## src/rtl/flag_pkg.sv

```systemverilog
// rtl/flag_pkg.sv - condition codes, flag bit indices and FSM states for the flag/branch unit
package flag_pkg;

  localparam logic [2:0] COND_NE     = 3'b000;
  localparam logic [2:0] COND_EQ     = 3'b001;
  localparam logic [2:0] COND_GT     = 3'b010;
  localparam logic [2:0] COND_LT     = 3'b011;
  localparam logic [2:0] COND_GTE    = 3'b100;
  localparam logic [2:0] COND_LTE    = 3'b101;
  localparam logic [2:0] COND_OVFL   = 3'b110;
  localparam logic [2:0] COND_UNCOND = 3'b111;

  localparam int FLAG_N = 2;
  localparam int FLAG_Z = 1;
  localparam int FLAG_V = 0;

  typedef enum logic {
    ST_IDLE = 1'b0,
    ST_WAIT = 1'b1
  } state_t;

endpackage

```

## src/rtl/cond_eval.sv

```systemverilog
// rtl/cond_eval.sv - combinational branch condition evaluation against {N,Z,V}
module cond_eval
  import flag_pkg::*;
(
  input  logic [2:0] cond,
  input  logic [2:0] flags,
  output logic       taken
);

  logic n, z, v;

  assign n = flags[FLAG_N];
  assign z = flags[FLAG_Z];
  assign v = flags[FLAG_V];

  always_comb begin
    taken = 1'b0;
    case (cond)
      COND_NE:     taken = ~z;
      COND_EQ:     taken = z;
      COND_GT:     taken = ~z & ~n;
      COND_LT:     taken = n;
      COND_GTE:    taken = z | ~n;
      COND_LTE:    taken = n | z;
      COND_OVFL:   taken = v;
      COND_UNCOND: taken = 1'b1;
      default:     taken = 1'b0;
    endcase
  end

endmodule

```

## src/rtl/flag_branch_unit.sv

```systemverilog
// rtl/flag_branch_unit.sv - flag register, flag RAW stall FSM and registered branch resolution
module flag_branch_unit
  import flag_pkg::*;
#(
  parameter int DATA_W = 16
) (
  input  logic              clk,
  input  logic              rst_n,
  input  logic              ex_valid,
  input  logic [2:0]        ex_flag_we,
  input  logic [DATA_W-1:0] ex_result,
  input  logic              ex_n,
  input  logic              ex_v,
  input  logic              flush,
  input  logic              id_br_valid,
  input  logic [2:0]        id_br_cond,
  output logic              id_br_ready,
  output logic              br_resolve_valid,
  output logic              br_taken,
  output logic [2:0]        flags_q
);

  state_t     state;
  logic       hazard;
  logic       cond_taken;
  logic [2:0] flags_new;

  assign hazard      = ex_valid & (|ex_flag_we);
  assign id_br_ready = id_br_valid & ~hazard & ~flush;

  always_comb begin
    flags_new         = 3'b000;
    flags_new[FLAG_N] = ex_n;
    flags_new[FLAG_Z] = ~(|ex_result);
    flags_new[FLAG_V] = ex_v;
  end

  // Accept only happens when no flag write is in flight, so flags_q is current here.
  cond_eval u_cond_eval (
    .cond  (id_br_cond),
    .flags (flags_q),
    .taken (cond_taken)
  );

  always_ff @(posedge clk or negedge rst_n) begin
    if (!rst_n) begin
      state            <= ST_IDLE;
      flags_q          <= 3'b000;
      br_resolve_valid <= 1'b0;
      br_taken         <= 1'b0;
    end else begin
      for (int i = 0; i < 3; i++) begin
        if (ex_valid && ex_flag_we[i]) flags_q[i] <= flags_new[i];
      end

      br_resolve_valid <= id_br_ready;
      if (id_br_ready) br_taken <= cond_taken;

      case (state)
        ST_IDLE: if (id_br_valid && hazard && !flush) state <= ST_WAIT;
        ST_WAIT: if (flush || !id_br_valid || id_br_ready) state <= ST_IDLE;
        default: state <= ST_IDLE;
      endcase
    end
  end

endmodule

```

## config.mk

```make
export PLATFORM = asap7
export DESIGN_NAME = flag_branch_unit
export DESIGN_NICKNAME = d
export VERILOG_FILES = /design/src/rtl/flag_pkg.sv /design/src/rtl/cond_eval.sv /design/src/rtl/flag_branch_unit.sv
export SDC_FILE = /design/constraint.sdc
export NUM_CORES = 1
export LEC_CHECK = 0
export BUFFER_PORTS_ARGS = -buffer_cell BUFx2_ASAP7_75t_R
export CAP_MARGIN = 10
export CORE_AREA = 1 1 5.1 5.3
export CORNER = TC
export CTS_CLUSTER_SIZE = 10
export DETAILED_ROUTE_END_ITERATION = 12
export DIE_AREA = 0 0 6.1 6.3
export GPL_ROUTABILITY_DRIVEN = 0
export PLACE_DENSITY = 0.66
export SETUP_SLACK_MARGIN = 2.0
export SYNTH_ARGS = -nofsm -noshare
export SYNTH_HDL_FRONTEND = slang
export SYNTH_SLANG_ARGS = --single-unit
```

## constraint.sdc

```tcl
# times in ps, capacitances in fF
create_clock -name clk -period 220 [get_ports clk]
set_input_delay 44 -clock clk [delete_from_list [all_inputs] [get_ports clk]]
set_output_delay 44 -clock clk [all_outputs]
set_load 5 [all_outputs]
```

==> key figures, run 1 <==
Status
  – Outcome: completed

Setup path
  – Largest stage delay, worst path: 32 ps
  – Critical-path top delay cell: OR3x1
  – Reg2Reg Setup Slack: about 43 ps
  – CP Cell Sequence: BUFx2 -> OA31x2 -> OR3x1 -> INVx1 -> BUFx2
  – Critical path capture point type: primary output
  – Critical path class: primary input to primary output
  – Crit path DAT: between 150 and 200 ps
  – Top delay family on crit path: buffers and inverters
  – Critical Path Most Common Cell: BUFx2
  – Critical Path RT: 176 ps
  – Startpoint Class: primary input
  – Max FO, Critical Path: 3
  – Buffers and inverters on the worst path: 3

GRT
  – Grt total ovfl: 0
  – Vias in the first global route: ~570
  – Gr usage total: under 10%
  – Pin count of the biggest net entering global routing: 6
  – First-pass GRT wire length: 205 µm

Hold path
  – Hold WC Path Type: primary input to asynchronous set/reset pin

Pwr
  – Pwr dens: around 10,000 nW/µm²
  – Int Pwr: around 62 µW
  – Static leakage: between 5 and 6 nW
  – PnR Total Power: 93.37 µW
  – IR drop worst, VDD: 2.001 mV
  – Clock power frac: a little under a third
  – Switch Pwr: roughly 31 µW
  – Logic gate share of total power: about 40%
  – Sw Share: between 30% and 40%
  – Seq pwr share: 29.5%

Cells and area
  – Post-route cell area: 8.938 µm²
  – Non-Filler Instances: around 110
  – Fraction of layout cells with a size suffix above 1: between 50% and 60%
  – Area Growth Syn to Fin: 80.81%
  – ANT cells: 0
  – Most common cell after layout, fill and taps aside: BUFx2
  – Final nets: roughly 110
  – Util after Layout: a little over half
  – Commonest non-fill, non-tap cells in the layout: BUFx2 (38), INVx1 (8), DFFASRHQNx1 (5), TIEHIx1 (5)

Placement
  – DP Wirelength: 119 µm
  – Port-buffer cells: 34
  – DP Area: between 8 and 9 µm²
  – Placed cells: ~110

STA
  – RSZ-0062 raised after global routing: no
  – Worst-Margin Slew: around 34 ps
  – Setup Skew: about 1.2 ps
  – Worst slew margin: roughly nine tenths
  – Final setup viols: 0
  – Fin crit share: between 90% and 100%
  – Fin crit period: roughly 210 ps
  – Final count of hold timing violations: 0
  – Setup TNS: 0 ps
  – Max-slew violation count: 0
  – Max Fclk: just under 5000 MHz

Synth
  – Synthesized instance count: 38
  – Synthesized area per cell: 0.1301 µm²
  – Mapped Area: about 4.9 µm²
  – Number of synthesized register bits: 5
  – Ys Warns: 1
  – Yosys cell types: 18
  – Seq/Total Area, Yosys: between 30% and 40%

CTS
  – Worst skew pair latency: around 35 ps
  – Root Buffer: BUFx2
  – Post-CTS sizing: 0
  – TritonCTS Sinks: 5
  – CTS tree: done
  – Post-CTS Setup Inserts: 0
  – CTS buffer count: 3
  – CTS max path bufs: 2
  – CTS H-tree depth: 1
  – Hold buffers post-CTS: 0
  – Clock transition at the registers of the reported paths: about 12 ps

Run
  – Max-cap violations: 0

Drt
  – M2 WL: ~40 µm
  – M4 WL: 27 µm
  – Vias per cell: 4.741
  – WL per Instance: ~1.1 µm
  – Final WL: between 100 and 150 µm
  – M3 WL: about 47 µm
  – Total iterations of the first detailed-routing run: 2
  – ANT nets after route: 0
  – DRC viols: 0
  – Initial DRC Count: 20
  – Vias: 531

Floorplan
  – Core footprint: between 15 and 20 µm²
  – Vert. Die Dim: 6.300 µm
  – Top Ports: 35
  – DIE AREA: 38.43 µm²
  – Std cell rows: 15
  – Die X: ~6.1 µm
  – Initial core utilization: between 30 and 40%
metal layers:
layer | up-vias | global-route usage, % | part of all wire, %
M1 | 218 | - | -
M2 | 251 | 7.320 | 31
M3 | 50 | 6.347 | 37
M4 | 12 | 5.390 | 21
M5 | 0 | 3.482 | 8.7
M6 | 0 | 0 | 0
M7 | - | 0 | 0
cell families after synthesis:
logic type,Yosys count,synth area share (%)
AO/OA/AOI/OAI,10,26.25
adder cells (fa/ha/maj),1,2.655
buffers and inverters,8,7.080
flip-flops,5,38.35
other,1,0.8850
AND/OR/NAND/NOR,13,24.78
Yosys cell counts (all sizes together):
cell / instances / area share, %
INV: 8 / 7.1
DFFASRHQN: 5 / 38
AO21: 3 / 5.3
NAND2: 3 / 5.3
AND3: 2 / 3.5
OA31: 2 / 8.8
OR3: 2 / 3.5
OR4: 2 / 4.1
OR5: 2 / 4.7
AND2: 1 / 1.8
AO33: 1 / 2.9
AOI21: 1 / 2.4
MAJ: 1 / 2.7
NOR2: 1 / 1.8
OA211: 1 / 2.4
OA21: 1 / 2.1
OAI21: 1 / 2.4
TIEHI: 1 / 0.88
power groups by stage:
stage,sequential (mW),clock (mW),combinational (mW)
CTS,0.0276,0.0293,0.0371
global placement,0.0279,0,0.0368
floorplan,0.0278,0,0.0202
finish,0.0276,0.0290,0.0368
global route,0.0277,0.0305,0.0384
detailed placement,0.0280,0,0.0370
state kept, by name, summed over array words and instances, names as in the netlist:
register	flops
flags_q	3
br_resolve_valid	1
br_taken	1
area by class of cell:
| class | instances | area [µm²] |
|---|---|---|
| clock buffers | 4 | 0.2916 |
| flip-flops and latches | 5 | 1.895 |
| tie cells | 5 | 0.2187 |
| inverters | 8 | 0.3499 |
| fillers | 112 | 7.465 |
| repair buffers | 36 | 2.654 |
| multi-input cells | 24 | 2.654 |
| well taps | 30 | 0.8748 |
worst register-to-register path, stage delays in order, from the launching register on:
cell and delay (ps):
DFFASRHQNx1 60, INVx1 25, MAJx2 29, AO21x1 19, OA31x2 27
per-stage QoR:
step / hold slack, ps / setup WS (ps)
2_1_floorplan: 22.84 / 26.95
3_3_place_gp: 40.24 / 14.41
3_5_place_dp: 40.20 / 13.49
4_1_cts: 0.8521 / 12.04
5_1_grt: 0.1145 / 8.433
6_report: 0.6467 / 12.71
path summary, 6_finish.rpt:
| check | startpoint | endpoint | depth (start not counted) |
|---|---|---|---|
| worst max-delay path | ex_flag_we[2] | id_br_ready | 5 |
| worst min-delay path | rst_n | flags_q[0]$_DFFE_PN0P_ | 1 |
| worst max register to register | flags_q[2]$_DFFE_PN0P_ | br_taken$_DFFE_PN0P_ | 4 |
| worst min register to register | flags_q[0]$_DFFE_PN0P_ | flags_q[0]$_DFFE_PN0P_ | 2 |
| max in group asynchronous | rst_n | flags_q[1]$_DFFE_PN0P_ | 1 |
| min in group clk | flush | br_resolve_valid$_DFF_PN0_ | 3 |
Power figures use the tool's default switching activity.
==> run 2, diff against run 1 <==
PLACE_DENSITY = 0.68   (was 0.66)
clock period = 180 ps   (was 220 ps; I/O delays follow)
==> key figures, run 2 (synthesized netlist as in run 1, its figures left out) <==
Status
  – Outcome: completed

Floorplan
  – Std cell rows: 15 (unchanged)
  – DIE AREA: 38.43 µm² (unchanged)
  – Top Ports: 35 (unchanged)
  – Initial core utilization: 30.14% (unchanged)
  – Vert. Die Dim: 6.300 µm (unchanged)
  – Core footprint: 16.40 µm² (unchanged)
  – Die X: 6.100 µm (unchanged)

Cells and area
  – Fraction of layout cells with a size suffix above 1: 63.64% (+6.3 points)
  – Layout fillers: 107 (-4.5%)
  – Commonest non-fill, non-tap cells in the layout: BUFx2 (30), BUFx3 (10), INVx1 (5), DFFASRHQNx1 (5), TIEHIx1 (5)
  – Most common cell after layout, fill and taps aside: BUFx2
  – ANT cells: 0 (unchanged)
  – Max reg flops: 3 (unchanged)
  – Final nets: 118 (+5.4%)
  – Top flop regs: flags_q x3, br_resolve_valid x1, br_taken x1
  – Area Growth Syn to Fin: 102.9%
  – Largest Register: flags_q
  – Post-route cell area: 10.03 µm² (+12%)

Drt
  – M4 WL: 28 µm (+3.7%)
  – DRC viols: 0 (unchanged)
  – WL per Instance: 1.178 µm (+3.9%)
  – M3 WL: 57 µm (+21%)
  – ANT nets after route: 0 (unchanged)
  – M2 WL: 38 µm (-5.0%)
  – Initial DRC Count: 0 (-100%)
  – Final WL: 139 µm (+9.4%)
  – Vias per cell: 4.822 (+1.7%)
  – Total iterations of the first detailed-routing run: 1 (-1)
  – Vias: 569 (+7.2%)

Setup path
  – Critical path capture point type: flop
  – RR Endpoint: br_taken$_DFFE_PN0P_
  – Reg-to-Reg Start: flags_q[2]$_DFFE_PN0P_
  – Max FO, Critical Path: 4 (+1)
  – Reg2Reg Setup Slack: 0.2 ps (-43 ps)
  – Crit path DAT: 199 ps (+36 ps)
  – Reg2reg path depth: 5 (+1)
  – CP Cell Sequence: INVx2 -> BUFx3 -> AOI21x1 -> OA211x2 -> OA31x2
  – Critical path class: flop to flop
  – Startpoint Class: flop
  – Critical Path RT: 199 ps (+23 ps)
  – Largest stage delay, worst path: 62 ps (+29 ps)
  – Critical-path top delay cell: DFFASRHQNx1

GRT
  – GR peak layer: M3
  – Grt total ovfl: 0 (unchanged)
  – Pin count of the biggest net entering global routing: 6 (unchanged)
  – Vias in the first global route: 658 (+16%)
  – Gr usage total: 5.143% (+0.75 points)
  – Grt M2 use: 7.216% (-0.10 points)
  – First-pass GRT wire length: 239 µm (+17%)
  – M3 Track Usage GR: 8.462% (+2.1 points)
  – M4 Usage GRT: 6.078% (+0.69 points)

Run
  – Max-cap violations: 0 (unchanged)

CTS
  – CTS H-tree depth: 1 (unchanged)
  – CTS buffer count: 3 (unchanged)
  – Root Buffer: BUFx2
  – Worst skew pair latency: 36 ps (about the same)
  – TritonCTS Sinks: 5 (unchanged)
  – CTS tree: done
  – CTS max path bufs: 2 (unchanged)
  – Clock transition at the registers of the reported paths: 13 ps (about the same)

Placement
  – DP Area: 8.938 µm² (+3.4%)
  – DP Wirelength: 123.3 µm (+3.6%)
  – Port-buffer cells: 34 (unchanged)

STA
  – Final count of hold timing violations: 0 (unchanged)
  – Final setup viols: 0 (unchanged)
  – Fin Hold WS: 7.449 ps (+6.802 ps)
  – Max Fclk: between 5000 and 6000 MHz
  – Fin crit period: 179.8 ps
  – RSZ-0062 raised after global routing: yes
  – Worst-Margin Slew: 36.51 ps (+2.834 ps)
  – Setup Skew: 0.9776 ps (-0.2704 ps)
  – Fin crit share: around 100%
  – Max-slew violation count: 0 (unchanged)
  – Worst slew margin: 88.59% (-0.89 points)

Hold path
  – Hold WC Path Type: primary input to asynchronous set/reset pin

Pwr
  – Pwr dens: 12,600 nW/µm² (+21%)
  – IR drop worst, VDD: 4.013 mV (+100%)
  – Static leakage: 7.637 nW (+30%)
[run 2: how the worst max path moves through the flow]
| stage | end | cells past startpoint | slack [ps] | from |
|---|---|---|---|---|
| 4_1_cts | br_taken$_DFFE_PN0P_ | 5 | 0.3 | flags_q[2]$_DFFE_PN0P_ |
| 3_3_place_gp | flags_q[1]$_DFFE_PN0P_ | 5 | -12 | ex_result[11] |
| 6_report | br_taken$_DFFE_PN0P_ | 5 | 0.2 | flags_q[2]$_DFFE_PN0P_ |
| 3_5_place_dp | flags_q[1]$_DFFE_PN0P_ | 5 | -13 | ex_result[11] |
| 5_1_grt | br_taken$_DFFE_PN0P_ | 5 | -5 | flags_q[2]$_DFFE_PN0P_ |
| 2_1_floorplan | br_taken$_DFFE_PN0P_ | 4 | 2 | flags_q[2]$_DFFE_PN0P_ |
[run 2: layout make-up]
cell class / count / area [µm²] / share of cell area, %
Clock buffer: 4 / 0.2916 / 2.907
Inverter: 8 / 0.3937 / 3.924
Multi-Input combinational cell: 24 / 2.654 / 26.45
Sequential cell: 5 / 1.895 / 18.90
Tap cell: 30 / 0.8748 / 8.721
Tie cell: 5 / 0.2187 / 2.180
Timing Repair Buffer: 42 / 3.703 / 36.92
[run 2: report_power, final]
| part | internal (mW) | switching [mW] | total (mW) |
|---|---|---|---|
| combinational | 0.0312 | 0.0241 | 0.0553 |
| clock | 0.0222 | 0.0145 | 0.0368 |
| sequential | 0.0314 | 0.00300 | 0.0344 |
| total | 0.0848 | 0.0416 | 0.126 |
[run 2: metrics by stage]
stage          total power [mW]  utilization [%]  cells  setup slack (ps)  TNS, ps
6_report                 0.1264            61.16    118            0.2243        0
5_1_grt                  0.1311            61.16    118            -4.961   -12.44
4_1_cts                  0.1257            60.71    118            0.2525        0
3_5_place_dp            0.08154            54.49    111            -13.45   -31.78
3_3_place_gp            0.08098            54.49    111            -12.00   -31.71
2_1_floorplan           0.05922                -     42             2.107        0
[run 2: critical path, delay by kind of cell, from the launching register on]
family | cells | cell delay [ps]
flip-flops | 1 | 62
buffers and inverters | 2 | 38
AO/OA/AOI/OAI | 3 | 63
[run 2: repair_timing]
action | 4_1_cts | 5_1_grt
setup endpoints to repair | 5 | 5
setup buffers | 2 | 0
endpoints found under the hold margin | 5 | 0
resized for setup | 18 | 3
pin swaps | 2 | 0
hold buffers | 1 | 0
[run 2: layer usage]
metal | up-vias | share of wire [%]
M3 | 48 | 41
M6 | 0 | 0
M5 | 0 | 11
M4 | 20 | 20
M1 | 230 | -
M7 | - | 0
M2 | 271 | 27
==> run 3, diff against run 2 <==
REMOVE_ABC_BUFFERS = 1   (was unset)
SKIP_LAST_GASP = 1   (was unset)
==> key figures, run 3 (synthesized netlist as in run 1, its figures left out) <==
Cells and area
  – ANT cells: 0 (unchanged)
  – Commonest non-fill, non-tap cells in the layout: BUFx2 (31), BUFx3 (11), INVx1 (6)
  – Non-Filler Instances: 120 (+1.7%)
  – Post-route cell area: 10.29 µm² (+2.6%)
  – Top flop regs: flags_q x3, br_resolve_valid x1, br_taken x1
  – Most common cell after layout, fill and taps aside: BUFx2
  – Max reg flops: 3 (unchanged)
  – Fraction of layout cells with a size suffix above 1: 63.33% (-0.30 points)
  – Area Growth Syn to Fin: 108.2%
  – Largest Register: flags_q
  – Final nets: 120 (+1.7%)
  – Layout fillers: 96 (-10%)
  – Util after Layout: 62.76% (+1.6 points)

CTS
  – Worst skew pair latency: 35 ps (about the same)
  – CTS H-tree depth: 1 (unchanged)
  – Root Buffer: BUFx2
  – Clock transition at the registers of the reported paths: 11 ps (-2 ps)
  – CTS tree: done
  – CTS buffer count: 3 (unchanged)
  – CTS max path bufs: 2 (unchanged)
  – TritonCTS Sinks: 5 (unchanged)

Floorplan
  – Std cell rows: 15 (unchanged)
  – Initial core utilization: 30.14% (unchanged)
  – Top Ports: 35 (unchanged)
  – Die X: 6.100 µm (unchanged)
  – Vert. Die Dim: 6.300 µm (unchanged)
  – DIE AREA: 38.43 µm² (unchanged)
  – Core footprint: 16.40 µm² (unchanged)

Placement
  – DP Wirelength: 122.1 µm (-0.97%)
  – DP Worst Slack: -14.01 ps (-0.5633 ps)
  – DP Area: 8.996 µm² (+0.65%)
  – Placed cells: 112 (+0.90%)
  – Port-buffer cells: 34 (unchanged)

Setup path
  – Critical Path RT: 144 ps (-55 ps)
  – Crit path DAT: 150 ps (-49 ps)
  – Critical path capture point type: primary output
  – CP Cell Sequence: INVx2 -> BUFx6f -> BUFx12f
  – Max FO, Critical Path: 2 (-2)
  – Critical path class: flop to primary output
  – Largest stage delay, worst path: 63 ps (about the same)
  – Critical-path top delay cell: DFFASRHQNx1
  – Startpoint Class: flop

STA
  – Fin worst setup slack: -6.160 ps (-6.385 ps)
  – Final count of hold timing violations: 0 (unchanged)
  – RSZ-0062 raised after global routing: yes
  – Final setup viols: 2 (+2)
  – Max-slew violation count: 0 (unchanged)
  – Fin Hold WS: 9.193 ps (+1.744 ps)
  – Setup TNS: -11.56 ps (-11.56 ps)
  – Fin crit period: 186.2 ps (+6.385 ps)
  – Worst slew margin: 90.19% (+1.6 points)
  – Worst-Margin Slew: 31.38 ps (-5.123 ps)
  – Setup Skew: 1.238 ps (+0.2604 ps)
  – Max Fclk: 5372 MHz (-3.4%)
  – Fin crit share: 103.4% (+3.5 points)

Drt
  – Initial DRC Count: 7 (+7)
  – Vias per cell: 4.767 (-1.1%)
  – M2 WL: 41 µm (+7.9%)
  – M3 WL: 58 µm (+1.8%)
  – M4 WL: 32 µm (+14%)
  – Total iterations of the first detailed-routing run: 2 (+1)
  – DRC viols: 0 (unchanged)
  – ANT nets after route: 0 (unchanged)
  – Vias: 572 (+0.53%)
  – Final WL: 140 µm (+0.72%)
  – WL per Instance: 1.167 µm (-0.96%)

Pwr
  – Pwr dens: 12,560 nW/µm² (-0.28%)
  – IR drop worst, VDD: 3.328 mV (-17%)
  – PnR Total Power: 129.3 µW (+2.3%)
  – Static leakage: 8.019 nW (+5.0%)

Status
  – Outcome: complete, but fails checks
  – Failing checks: negative setup slack

GRT
  – Gr usage total: 4.873% (-0.27 points)
  – Pin count of the biggest net entering global routing: 6 (unchanged)
  – Vias in the first global route: 615 (-6.5%)
  – Grt total ovfl: 0 (unchanged)
  – First-pass GRT wire length: 230 µm (-3.8%)

Hold path
  – Hold WC Path Type: primary input to asynchronous set/reset pin

Run
  – Max-cap violations: 0 (unchanged)
==> run 3: critical path, delay by kind of cell, from the launching register on <==
kind | cells | cell delay (ps)
buffers and inverters | 3 | 51
DFF | 1 | 63
==> run 3: repair_timing <==
action / in CTS / in global routing
gates cloned: 0 / 0
pin swaps: 2 / 0
endpoints found under the setup margin: 4 / 6
hold buffers: 1 / 0
resized for setup: 18 / 3
endpoints found under the hold margin: 5 / 0
setup buffers: 2 / 1
==> run 3: area by class of cell <==
cell class	count	area (µm²)	area share (%)
repair buffers	44	3.980	38.67
inverters	8	0.3791	3.683
multi-input cells	24	2.654	25.78
clock buffers	4	0.2916	2.833
tie cells	5	0.2187	2.125
well taps	30	0.8748	8.499
flip-flops and latches	5	1.895	18.41
==> run 3: path summary, 6_finish.rpt <==
| kind | from | end | slack, ps | cells after the start |
|---|---|---|---|---|
| min in group clk | flush | br_resolve_valid$_DFF_PN0_ | 27 | 3 |
| hold / removal | rst_n | br_resolve_valid$_DFF_PN0_ | 9 | 2 |
| hold reg to reg | flags_q[0]$_DFFE_PN0P_ | flags_q[0]$_DFFE_PN0P_ | 75 | 2 |
| max in group asynchronous | rst_n | flags_q[1]$_DFFE_PN0P_ | 156 | 2 |
| setup / recovery | flags_q[2]$_DFFE_PN0P_ | flags_q[2] | -6 | 3 |
| setup reg to reg | flags_q[2]$_DFFE_PN0P_ | br_taken$_DFFE_PN0P_ | -5 | 5 |
==> run 3: power by group <==
| group | switching, mW | leakage [nW] | internal (mW) |
|---|---|---|---|
| sequential | 0.00259 | 0.859 | 0.0314 |
| combinational | 0.0256 | 6.89 | 0.0351 |
| clock | 0.0124 | 0.273 | 0.0222 |
==> run 3: metal layers <==
metal | vias up | share of wire [%] | global-route usage, %
M3 | 49 | 41 | 7.974
M6 | 0 | 0 | 0
M4 | 12 | 23 | 6.537
M1 | 234 | - | -
M5 | 0 | 5.0 | 2.394
M2 | 277 | 29 | 7.835
M7 | - | 0 | 0
